File: config.mk
export PLATFORM = asap7
export DESIGN_NAME = inst_loader
export DESIGN_NICKNAME = d
export VERILOG_FILES = /design/src/rtl/proc_pkg.sv /design/src/rtl/inst_loader_hw_packer.sv /design/src/rtl/inst_loader.sv
export SDC_FILE = /design/constraint.sdc
export NUM_CORES = 1
export LEC_CHECK = 0
export ABC_AREA = 1
export BUFFER_PORTS_ARGS = -buffer_cell BUFx2_ASAP7_75t_R
export CAP_MARGIN = 20
export CORE_ASPECT_RATIO = 0.6
export CORE_UTILIZATION = 50
export CORNER = WC
export CTS_CLUSTER_DIAMETER = 50
export DETAILED_ROUTE_END_ITERATION = 7
export PLACE_DENSITY = 0.78
export SETUP_SLACK_MARGIN = 50.0
export SYNTH_ARGS = -nofsm -noshare
export SYNTH_HDL_FRONTEND = slang
export SYNTH_SLANG_ARGS = --single-unit
File: constraint.sdc
# times in ps, capacitances in fF
create_clock -name clk -period 1430 [get_ports clk]
set_input_delay 357.5 -clock clk [delete_from_list [all_inputs] [get_ports clk]]
set_output_delay 357.5 -clock clk [all_outputs]
set_load 2 [all_outputs]
File: src/rtl/proc_pkg.sv
// Shared processor-side definitions: instruction memory geometry, halt opcode
// field and the program-loader state encoding.
package proc_pkg;

    localparam int IMEM_DEPTH = 16;
    localparam int IW         = 32;

    // Opcode field of an instruction word and the halt opcode value.
    localparam int         OPC_MSB = 31;
    localparam int         OPC_LSB = 27;
    localparam logic [4:0] OP_HALT = 5'b11011;

    typedef enum logic [2:0] {
        S_IDLE,
        S_LOAD_LO,
        S_LOAD_HI,
        S_WRITE,
        S_DONE,
        S_RUN
    } ld_state_e;

endpackage

File: src/rtl/inst_loader_hw_packer.sv
// Halfword packer: assembles two 16-bit stream beats (low half first) into one
// instruction word and strobes word_valid as the high half is accepted.
module hw_packer #(
    parameter int IW = 32
) (
    input  logic            clk,
    input  logic            sys_rst_n,
    input  logic [IW/2-1:0] ld_data,
    input  logic            ld_valid,
    input  logic            lo_sel,
    input  logic            hi_sel,
    output logic            ld_ready,
    output logic [IW-1:0]   hold,
    output logic            word_valid
);

    logic [IW-1:0] hold_q;
    logic [IW-1:0] hold_d;
    logic          lo_xfer;
    logic          hi_xfer;

    always_comb begin
        ld_ready   = lo_sel | hi_sel;
        lo_xfer    = lo_sel & ld_valid;
        hi_xfer    = hi_sel & ld_valid;
        word_valid = hi_xfer;
        hold_d     = hold_q;
        if (lo_xfer) begin
            hold_d[IW/2-1:0] = ld_data;
        end
        if (hi_xfer) begin
            hold_d[IW-1:IW/2] = ld_data;
        end
    end

    always_ff @(posedge clk or negedge sys_rst_n) begin
        if (!sys_rst_n) begin
            hold_q <= '0;
        end else begin
            hold_q <= hold_d;
        end
    end

    assign hold = hold_q;

endmodule

File: src/rtl/inst_loader.sv
// Program loader: packs streamed halfwords into the instruction memory and holds
// the core in reset until a load completes. Define INST_LOADER_HALT_DETECT_EN to end a load early on a halt word.
module inst_loader #(
    parameter int DEPTH = proc_pkg::IMEM_DEPTH,
    parameter int IW    = proc_pkg::IW
) (
    input  logic                       clk,
    input  logic                       sys_rst_n,
    input  logic                       ld_start,
    input  logic [$clog2(DEPTH+1)-1:0] ld_len,
    input  logic [IW/2-1:0]            ld_data,
    input  logic                       ld_valid,
    output logic                       ld_ready,
    input  logic [$clog2(DEPTH)-1:0]   fetch_addr,
    output logic [IW-1:0]              fetch_inst,
    output logic                       cpu_rst,
    output logic                       ld_done,
    output logic                       ld_err,
    output logic [$clog2(DEPTH+1)-1:0] words_loaded
);
    import proc_pkg::*;

    localparam int AW = $clog2(DEPTH);
    localparam int LW = $clog2(DEPTH + 1);

    ld_state_e        state_q, state_d;
    logic [LW-1:0]    len_q, len_d;
    logic [LW-1:0]    cnt_q, cnt_d;
    logic [AW-1:0]    wr_ptr_q, wr_ptr_d;
    logic             err_q, err_d;
    logic             mem_we;
    logic [DEPTH-1:0] ent_we;
    logic [IW-1:0]    mem_q [DEPTH];
    logic [IW-1:0]    hold;
    logic             word_valid;
    logic             halt_hit;
    logic             len_ok;
    logic             last_word;

    hw_packer #(.IW(IW)) u_packer (
        .clk        (clk),
        .sys_rst_n  (sys_rst_n),
        .ld_data    (ld_data),
        .ld_valid   (ld_valid),
        .lo_sel     (state_q == S_LOAD_LO),
        .hi_sel     (state_q == S_LOAD_HI),
        .ld_ready   (ld_ready),
        .hold       (hold),
        .word_valid (word_valid)
    );

`ifdef INST_LOADER_HALT_DETECT_EN
    assign halt_hit = (hold[OPC_MSB:OPC_LSB] == OP_HALT);
`else
    assign halt_hit = 1'b0;
`endif

    assign len_ok    = (ld_len != '0) && (ld_len <= LW'(DEPTH));
    assign last_word = ((cnt_q + LW'(1)) == len_q);

    always_comb begin
        state_d  = state_q;
        len_d    = len_q;
        cnt_d    = cnt_q;
        wr_ptr_d = wr_ptr_q;
        err_d    = err_q;
        mem_we   = 1'b0;
        cpu_rst  = 1'b1;
        ld_done  = 1'b0;
        case (state_q)
            S_IDLE, S_RUN: begin
                cpu_rst = (state_q != S_RUN);
                if (ld_start) begin
                    if (len_ok) begin
                        len_d    = ld_len;
                        cnt_d    = '0;
                        wr_ptr_d = '0;
                        err_d    = 1'b0;
                        state_d  = S_LOAD_LO;
                    end else begin
                        err_d = 1'b1;
                    end
                end
            end
            S_LOAD_LO: if (ld_valid) state_d = S_LOAD_HI;
            S_LOAD_HI: if (word_valid) state_d = S_WRITE;
            S_WRITE: begin
                mem_we   = 1'b1;
                wr_ptr_d = wr_ptr_q + AW'(1);
                cnt_d    = cnt_q + LW'(1);
                state_d  = (last_word || halt_hit) ? S_DONE : S_LOAD_LO;
            end
            S_DONE: begin
                ld_done = 1'b1;
                state_d = S_RUN;
            end
            default: state_d = S_IDLE;
        endcase
    end

    always_ff @(posedge clk or negedge sys_rst_n) begin
        if (!sys_rst_n) begin
            state_q  <= S_IDLE;
            len_q    <= '0;
            cnt_q    <= '0;
            wr_ptr_q <= '0;
            err_q    <= 1'b0;
        end else begin
            state_q  <= state_d;
            len_q    <= len_d;
            cnt_q    <= cnt_d;
            wr_ptr_q <= wr_ptr_d;
            err_q    <= err_d;
        end
    end

    genvar gi;
    generate
        for (gi = 0; gi < DEPTH; gi++) begin : g_we
            assign ent_we[gi] = mem_we && (wr_ptr_q == AW'(gi));
        end
    endgenerate

    // Memory is cleared by reset so a partial program never survives into RUN.
    always_ff @(posedge clk or negedge sys_rst_n) begin
        if (!sys_rst_n) begin
            for (int i = 0; i < DEPTH; i++) mem_q[i] <= '0;
        end else begin
            for (int i = 0; i < DEPTH; i++) begin
                if (ent_we[i]) mem_q[i] <= hold;
            end
        end
    end

    assign fetch_inst   = mem_q[fetch_addr];
    assign ld_err       = err_q;
    assign words_loaded = cnt_q;

endmodule

-- Word level (Yosys, flattened, before mapping)
Index checks and enable logic that the tools add are counted.
- reductions and logical operators: 26
- muxes and demuxes: 19
- magnitude comparators: 2
- bitwise operators: 4
- eq/ne operators: 26
- add/sub/neg operators: 2
- operators with widths (cell ; count):
    binary-select mux 32 bit (select 4 bit) ; 1
    2-to-1 mux 32 bit ; 2
    equality test 4 bit (second input constant) ; 8
    logical AND 1 bit ; 17
    equality test 4 x 3 -> 1 bit (second input constant) ; 4
    2-to-1 mux 3 bit ; 5
    case mux 3 bit (5 select lines) ; 1
    2-to-1 mux 5 bit ; 2
    case mux 5 bit (2 select lines) ; 1
    equality test 4 x 2 -> 1 bit (second input constant) ; 2
    2-to-1 mux 4 bit ; 2
    != test 2 bit (second input constant) ; 4
    case mux 4 bit (2 select lines) ; 1
    equality test 3 x 2 -> 1 bit (second input constant) ; 2
    equality test 3 bit (second input constant) ; 2
    AND reduction 3 bit ; 2
    adder 5 x 1 -> 5 bit (second input constant) ; 1
    equality test 5 bit ; 1
    greater-or-equal comparator 5 bit (second input constant) ; 1
    less-or-equal comparator 5 bit (second input constant) ; 1
    NOT 4 -> 5 bit ; 1
    nonzero test 5 bit ; 1
    adder 4 x 1 -> 4 bit (second input constant) ; 1
    equality test 4 x 1 -> 1 bit (second input constant) ; 1
    other kinds (11) ; 15
- register bits: 562
- output and inout port bits: 41

-- Logic depth before layout (Yosys ltp)
Gate-level depths: netlist of the first run.
- depth after elaboration: 5
- depth in mapped cells: 9
- mapped depth without buffers: 9

-- Modules after synthesis
From an unflattened synthesis of the first run, not the netlist that was laid out.
- cell total of the unflattened synthesis: 2885
- area, all modules: 422.441 µm²
- by module, submodules not included (module ; instances ; area an instance (µm²) ; cells an instance):
    inst_loader ; 1 ; 390.613 ; 2675
    hw_packer ; 1 ; 31.828 ; 210

-- Least setup slack after synthesis of the first run
No wires, ideal clock.
- kind: input to output
- from: input port fetch_addr[0]
- to: output port fetch_inst[27]
- path slack: 449.4 ps
- data required time: 1072.5 ps
- stages: 8
- arrival time: 623.1 ps
- path buffers: 2
- cell sequence: INVx1 -> BUFx2 -> BUFx2 -> AO21x1 -> AO21x1 -> AO21x1 -> AO21x1 -> NAND2x1
- word-level cells in the longest chain between the ends: 4
- ends and longest elaborated chain (what ; line ; source):
    start: declaration ; inst_loader.sv:14 ; input logic [$clog2(DEPTH)-1:0] fetch_addr,
    NOT 4 -> 5 bit (implied by the code) ; inst_loader.sv:135 ; assign fetch_inst = mem_q[fetch_addr];
    binary-select mux 32 bit (select 4 bit) ; inst_loader.sv:135 ;
    2-to-1 mux 32 bit (implied by the code) (2 in a row) ; inst_loader.sv:135 ;
    end: declaration ; inst_loader.sv:15 ; output logic [IW-1:0] fetch_inst,
No other way between the ends. The select of a mux whose other input is x is not followed.

-- Worst setup path after layout of the first run
- from: input port fetch_addr[0]
- to: output port fetch_inst[3]
Same word-level chain as after synthesis.

==> flow_metrics.py, run 1 <==
metrics = {
    "cts": {
        "cts_sinks": 562,
        "total_setup_buffers_inserted_after_cts": 0,
        "cts.clk_slew.worst_paths_ps": 31,
        "cts_root_buffer": "BUFx8",
        "cts_hold_repair.buffers": 0,
        "numCtsBuffers": 28,
        "cts.path.max_buffers": 3,
        "post_cts_resize_count": 0,
        "cts_tree": "built",
        "clock_latency_on_the_worst_skew_pair_ps": 154,
        "number_of_h_tree_levels": 1,
    },
    "worst_setup_path": {
        "reg2reg_depth": 7,
        "crit_arrival_ps": 819,
        "r2r_slack_ps": 627,
        "timing.critical_path.fanout_max": 52,
        "start_kind": "input pin",
        "timing.critical_path.from": "fetch_addr[0]",
        "worstSetupEndpoint": "fetch_inst[3]",
        "endpoint_required_time_on_the_critical_path_ps": 1073,
        "worstSetupEndpointType": "output pin",
        "crit-reg2reg-launch": "state_q[2]",
        "timing.setup.critical_path_class": "input pin to output pin",
        "critical_r2r_capture": "mem_q[172]",
    },
    "sta": {
        "max_slew_margin": 0.0706,
        "drv_slew": 0,
        "fin_tns_setup_ps": 0,
        "max_freq_mhz": 850,
        "finClkSkew_ps": 23.1,
        "timing.final.crit_share": 0.823,
        "final-hold-violation-count": 0,
        "slew_at_the_pin_with_the_worst_max_slew_slack_ps": 297,
        "rsz0062_at_grt": "false",
        "setup_violations": 0,
        "period_needed_ps": 1177,
    },
    "power": {
        "leakage_uw": 4.19,
        "power_density_nw_per_um2": 2620,
        "power.ir.vdd_worst_v": 0.00122,
    },
    "logic_synthesis": {
        "yosys_register_bits": 562,
        "yosysWarningCount": 1,
        "yosysUniqueCellTypes": 26,
        "syn_area_per_cell_um2": 0.145,
        "syn_inst": 2829,
        "yosysSeqAreaShare": 0.520,
        "synth.cell_area_um2": 410,
    },
    "floorplan": {
        "initial_core_util": 0.507,
        "fp-row-count": 81,
        "fp.dieArea_um2": 942,
        "height_of_the_chip_um": 24.2,
        "io_pins": 70,
        "dieWidth_um": 39.0,
        "core_um2": 808,
    },
    "cells_and_area": {
        "area_growth_syn_to_layout_pct": 7.94,
        "antenna-diode-count": 0,
        "final_util": 0.548,
        "layout.nets": 3316,
        "layout_commonest_cell": "AO21x1",
        "layout-drive-gt1-share": 0.0717,
        "most-common-layout-cells": "1179 x AO21x1, 562 x DFFASRHQNx1, 562 x TIEHIx1",
    },
    "drt": {
        "via_count_of_the_routed_design": 28400,
        "detail_route.first_pass.iterations": 4,
        "drt-wirelength-per-cell_um": 2.65,
        "initialDrtViolationCount": 1032,
        "number_of_antenna_violating_nets_in_the_routed_design": 0,
        "drc_errors": 0,
        "detail_route.vias_per_cell": 8.08,
        "drt_wl_total_mm": 9.31,
    },
    "global_routing": {
        "pin_count_of_the_biggest_net_entering_global_routing": 76,
        "globalRoute.totalOverflow": 0,
        "wire_length_of_the_first_global_routing_pass_mm": 14.1,
        "gr-usage-all-layers": 0.116,
        "grt_pass1_vias": 24200,
    },
    "place": {
        "numPortBuffers": 69,
        "half_perimeter_wire_length_of_the_detailed_placement_result_mm": 5.46,
        "gp_routability_congestion": 0.573,
    },
    "worst_hold_path": {
        "hold_path_class": "register to register",
        "worst_hold_path.num_cells": 1,
    },
    "run": {
        "drv_cap": 0,
    },
    "status": {
        "outcome": "finished, final reports clean",
    },
}
final cells by class:
class	count	area [µm²]
tap	203	5.92
clock buffer	42	10.9
tie	562	24.6
sequential	562	213
multi-input combinational	1939	173
clock inverter	8	0.816
timing repair buffer	115	10.2
fill	4089	365
inverter	79	3.63
worst min-delay path by stage:
stage / end / slack (ps) / startpoint
2_1_floorplan: wr_ptr_q[2] / 99 / wr_ptr_q[2]
3_3_place_gp: wr_ptr_q[2] / 103 / wr_ptr_q[2]
3_5_place_dp: wr_ptr_q[2] / 105 / wr_ptr_q[2]
4_1_cts: wr_ptr_q[2] / 104 / wr_ptr_q[2]
5_1_grt: wr_ptr_q[2] / 106 / wr_ptr_q[2]
6_report: wr_ptr_q[2] / 103 / wr_ptr_q[2]
synthesized netlist by cell type:
cell	number	area [µm²]
INVx1	77	3.37
OR3x1	9	0.787
NOR2x2	14	2.04
OA21x2	18	1.84
BUFx3	40	3.50
OAI22x1	3	0.437
NAND2x2	1	0.146
NAND2x1	41	3.59
OAI21x1	50	5.83
XOR2x2	2	0.321
BUFx6f	14	2.04
DFFASRHQNx1	562	213
OR2x2	2	0.175
BUFx4f	6	0.700
AND2x2	16	1.40
NAND3x1	4	0.642
NOR3x1	2	0.321
TIEHIx1	1	0.0437
INVx2	2	0.117
AOI21x1	5	0.583
XNOR2x2	1	0.160
NOR2x1	558	48.8
AO21x2	12	1.22
AND3x1	22	1.92
BUFx2	188	13.7
AO21x1	1179	103
flip-flops by register name, summed over array words and instances (netlist names):
register       cells
len_q              5
words_loaded       5
mem_q            512
u_packer.hold     32
wr_ptr_q           4
state_q            3
ld_err             1
through the flow:
step,hold slack [ps],cells,setup slack (ps),area [µm²],power (µW)
6_report,103,3510,253,442,1160
5_1_grt,106,3510,232,442,1200
4_1_cts,104,3510,268,442,1150
3_5_place_dp,105,3460,269,431,906
3_3_place_gp,103,3460,265,431,901
2_1_floorplan,98.9,3390,449,434,856
routing by layer:
| layer | share of wire | vias to the layer above | track usage | wire length, µm |
|---|---|---|---|---|
| M7 | 0 | - | 0 | 0 |
| M2 | 0.35 | 15800 | 0.317 | 3300 |
| M4 | 0.18 | 134 | 0.0380 | 1700 |
| M3 | 0.45 | 2601 | 0.212 | 4160 |
| M5 | 0.013 | 12 | 0.00869 | 120 |
| M6 | 0.0035 | 0 | 0 | 33 |
| M1 | - | 9838 | - | - |
cell families (layout without fill, tap and decap cells):
logic type | Yosys count | in the layout | share of synthesized area
xor+xnor | 3 | 3 | 0.00117
simple gates | 669 | 669 | 0.146
flops | 562 | 562 | 0.520
buf+inv | 327 | 244 | 0.0572
compound gates | 1267 | 1267 | 0.276
other cells | 1 | 562 | 0.000107
where the power goes:
part           leakage, µW  switching, µW  internal, µW
registers             1.09           77.4           435
logic                 2.86            208           182
clock network        0.246            125           128
worst max-delay path: stages:
cell     delay (ps)
BUFx8            57
INVx4            63
BUFx5            94
AO21x1           48
AO21x1           33
AO21x1           32
AO21x1           36
OAI21x1          20
BUFx2            50
Power figures use the tool's default switching activity.
==> run 2: changes to the inputs <==
==> constraint.sdc (replaced) <==
# times in ps, capacitances in fF
create_clock -name clk -period 1155 [get_ports clk]
set_input_delay 288.75 -clock clk [delete_from_list [all_inputs] [get_ports clk]]
set_output_delay 288.75 -clock clk [all_outputs]
set_load 2 [all_outputs]
==> run 2 against run 1 <==
Net effect: register-to-register slack worse by 230 ps; via count about the same; worst hold slack better by 1.7 ps; wire length grew 2.0%; sequential cell count is the same; non-clock buffer count grew 12; combinational power is 24% higher; total power rose by 24%; first-iteration DRC count up 7.1%; utilization grew 0.18 points; final area is 0.32% higher; clock power up 23%; critical path type unchanged; critical endpoint is now fetch_inst[28]; largest power group unchanged.
==> flow_metrics.py, run 2 (synthesized netlist as in run 1, its figures left out) <==
metrics = {
    "status": {
        "outcome": "finished, final reports clean",
    },
    "floorplan": {
        "fp-row-count": 81,
        "fp.dieArea_um2": 942,
        "io_pins": 70,
        "initial_core_util": 0.507,
        "dieWidth_um": 39.0,
        "height_of_the_chip_um": 24.2,
        "core_um2": 808,
    },
    "worst_setup_path": {
        "path_cells": "BUFx8 -> INVx4 -> BUFx6f -> BUFx2 -> AO21x1 -> AND2x2 -> OA21x2 -> OAI21x1 -> BUFx2",
        "crit_path_max_delay_cell_type": "INVx4",
        "timing.critical_path.mode_cell": "BUFx2",
        "r2r_slack_ps": 395,
        "worstSetupEndpoint": "fetch_inst[28]",
        "crit_arrival_ps": 752,
        "endpoint_required_time_on_the_critical_path_ps": 866,
        "timing.setup.critical_path_class": "input pin to output pin",
        "worstSetupEndpointType": "output pin",
        "critical_r2r_capture": "mem_q[205]",
        "cpPeakStageDelay_ps": 77,
        "timing.critical_path.fanout_max": 51,
        "crit-reg2reg-launch": "state_q[2]",
        "start_kind": "input pin",
        "timing.critical_path.from": "fetch_addr[0]",
        "reg2reg_depth": 7,
    },
    "cells_and_area": {
        "area_growth_syn_to_layout_pct": 8.29,
        "layout.filler_cells": 4048,
        "ff_latch_area_um2": 213,
        "antenna-diode-count": 0,
        "multi_input_comb_area_um2": 173,
        "layout-drive-gt1-share": 0.0753,
        "most-common-layout-cells": "1179 x AO21x1, 562 x DFFASRHQNx1, 562 x TIEHIx1",
        "fin_area_um2": 444,
        "largest_register_ffs": 512,
        "layout.nets": 3328,
        "layout_commonest_cell": "AO21x1",
        "final_non_filler_cell_total": 3523,
        "top_register": "mem_q",
    },
    "power": {
        "power.ir.vdd_worst_v": 0.00138,
        "power_report.internal_total_uw": 922,
        "power.combinational.fraction": 0.340,
        "power.switching_uw": 508,
        "sequentialPowerShare": 0.443,
        "pwr-share-clk": 0.217,
        "p_sw_frac": 0.354,
        "leakage_uw": 4.21,
        "power_after_layout_uw": 1440,
        "power_density_nw_per_um2": 3230,
    },
    "global_routing": {
        "use_m4": 0.0356,
        "pin_count_of_the_biggest_net_entering_global_routing": 83,
        "wire_length_of_the_first_global_routing_pass_mm": 14.3,
        "busiest_layer": "M2",
        "grt_use_m3": 0.216,
        "globalRoute.totalOverflow": 0,
        "grt_pass1_vias": 24300,
        "grt_use_m2": 0.327,
        "gr-usage-all-layers": 0.119,
    },
    "sta": {
        "final-hold-violation-count": 0,
        "setup_violations": 0,
        "slew_at_the_pin_with_the_worst_max_slew_slack_ps": 264,
        "fin_tns_setup_ps": 0,
        "period_needed_ps": 1040,
        "finClkSkew_ps": 19.2,
        "max_freq_mhz": 961,
        "rsz0062_at_grt": "false",
        "fin_hold_ws_ps": 104,
        "drv_slew": 0,
        "timing.final.crit_share": 0.901,
        "max_slew_margin": 0.175,
    },
    "place": {
        "dpl.cell_count": 3472,
        "half_perimeter_wire_length_of_the_detailed_placement_result_mm": 5.68,
        "numPortBuffers": 69,
        "gp_routability_congestion": 0.571,
        "place_area_um2": 432,
    },
    "cts": {
        "clock_latency_on_the_worst_skew_pair_ps": 151,
        "cts_tree": "built",
        "post_cts_resize_count": 0,
        "cts.clk_slew.worst_paths_ps": 26,
        "cts.path.max_buffers": 3,
        "numCtsBuffers": 28,
        "total_setup_buffers_inserted_after_cts": 0,
        "number_of_h_tree_levels": 1,
        "cts_sinks": 562,
        "cts_hold_repair.buffers": 0,
        "cts_root_buffer": "BUFx8",
    },
    "drt": {
        "via_count_of_the_routed_design": 28400,
        "drt-wirelength-per-cell_um": 2.70,
        "drc_errors": 0,
        "detail_route.first_pass.iterations": 4,
        "number_of_antenna_violating_nets_in_the_routed_design": 0,
        "drt_wl_total_mm": 9.50,
        "detail_route.vias_per_cell": 8.05,
        "initialDrtViolationCount": 1105,
    },
    "run": {
        "drv_cap": 0,
    },
    "worst_hold_path": {
        "hold_path_class": "register to register",
        "worst_hold_path.num_cells": 1,
    },
}
run 2: changes by cell type in the layout (fill, tap and decap cells not counted), sizes merged:
| cell | previous run | this run |
|---|---|---|
| BUF | 157 | 171 |
| INV | 87 | 86 |
run 2: power groups by stage:
stage	Sequential [µW]	Combinational, µW	Clock, µW
global route	644	512	324
finish	636	487	311
detailed placement	641	482	0
global placement	642	475	0
floorplan	625	434	0
CTS	635	484	311
run 2: cell type report:
| type | count | area share |
|---|---|---|
| Clock inverter | 7 | 0.00141 |
| Sequential cell | 562 | 0.480 |
| Multi-Input combinational cell | 1939 | 0.391 |
| Tie cell | 562 | 0.0554 |
| Tap cell | 203 | 0.0133 |
| Inverter | 79 | 0.00818 |
| Timing Repair Buffer | 127 | 0.0262 |
| Clock buffer | 44 | 0.0249 |
run 2: worst max-delay path: cells and delay by family:
kind	cells	cell delay, ps
compound gates	3	92
buf+inv	5	292
simple gates	1	30
run 2: how the worst min path moves through the flow:
stage,end,from
after floorplan,wr_ptr_q[2],wr_ptr_q[2]
after global placement,wr_ptr_q[2],wr_ptr_q[2]
after detailed placement,wr_ptr_q[2],wr_ptr_q[2]
after CTS,wr_ptr_q[2],wr_ptr_q[2]
after global routing,wr_ptr_q[2],wr_ptr_q[2]
final,wr_ptr_q[2],wr_ptr_q[2]
run 2: per-layer routing:
layer / routed length [µm] / up-vias
M4: 1800 / 140
M3: 4230 / 2720
M1: - / 9863
M6: 0 / 0
M5: 122 / 0
M2: 3350 / 15700
M7: 0 / -
run 2: stage by stage:
step	utilization	setup WS (ps)
6_report	0.549	115
5_1_grt	0.549	103
4_1_cts	0.549	135
3_5_place_dp	0.535	137
3_3_place_gp	0.535	131
2_1_floorplan	-	312
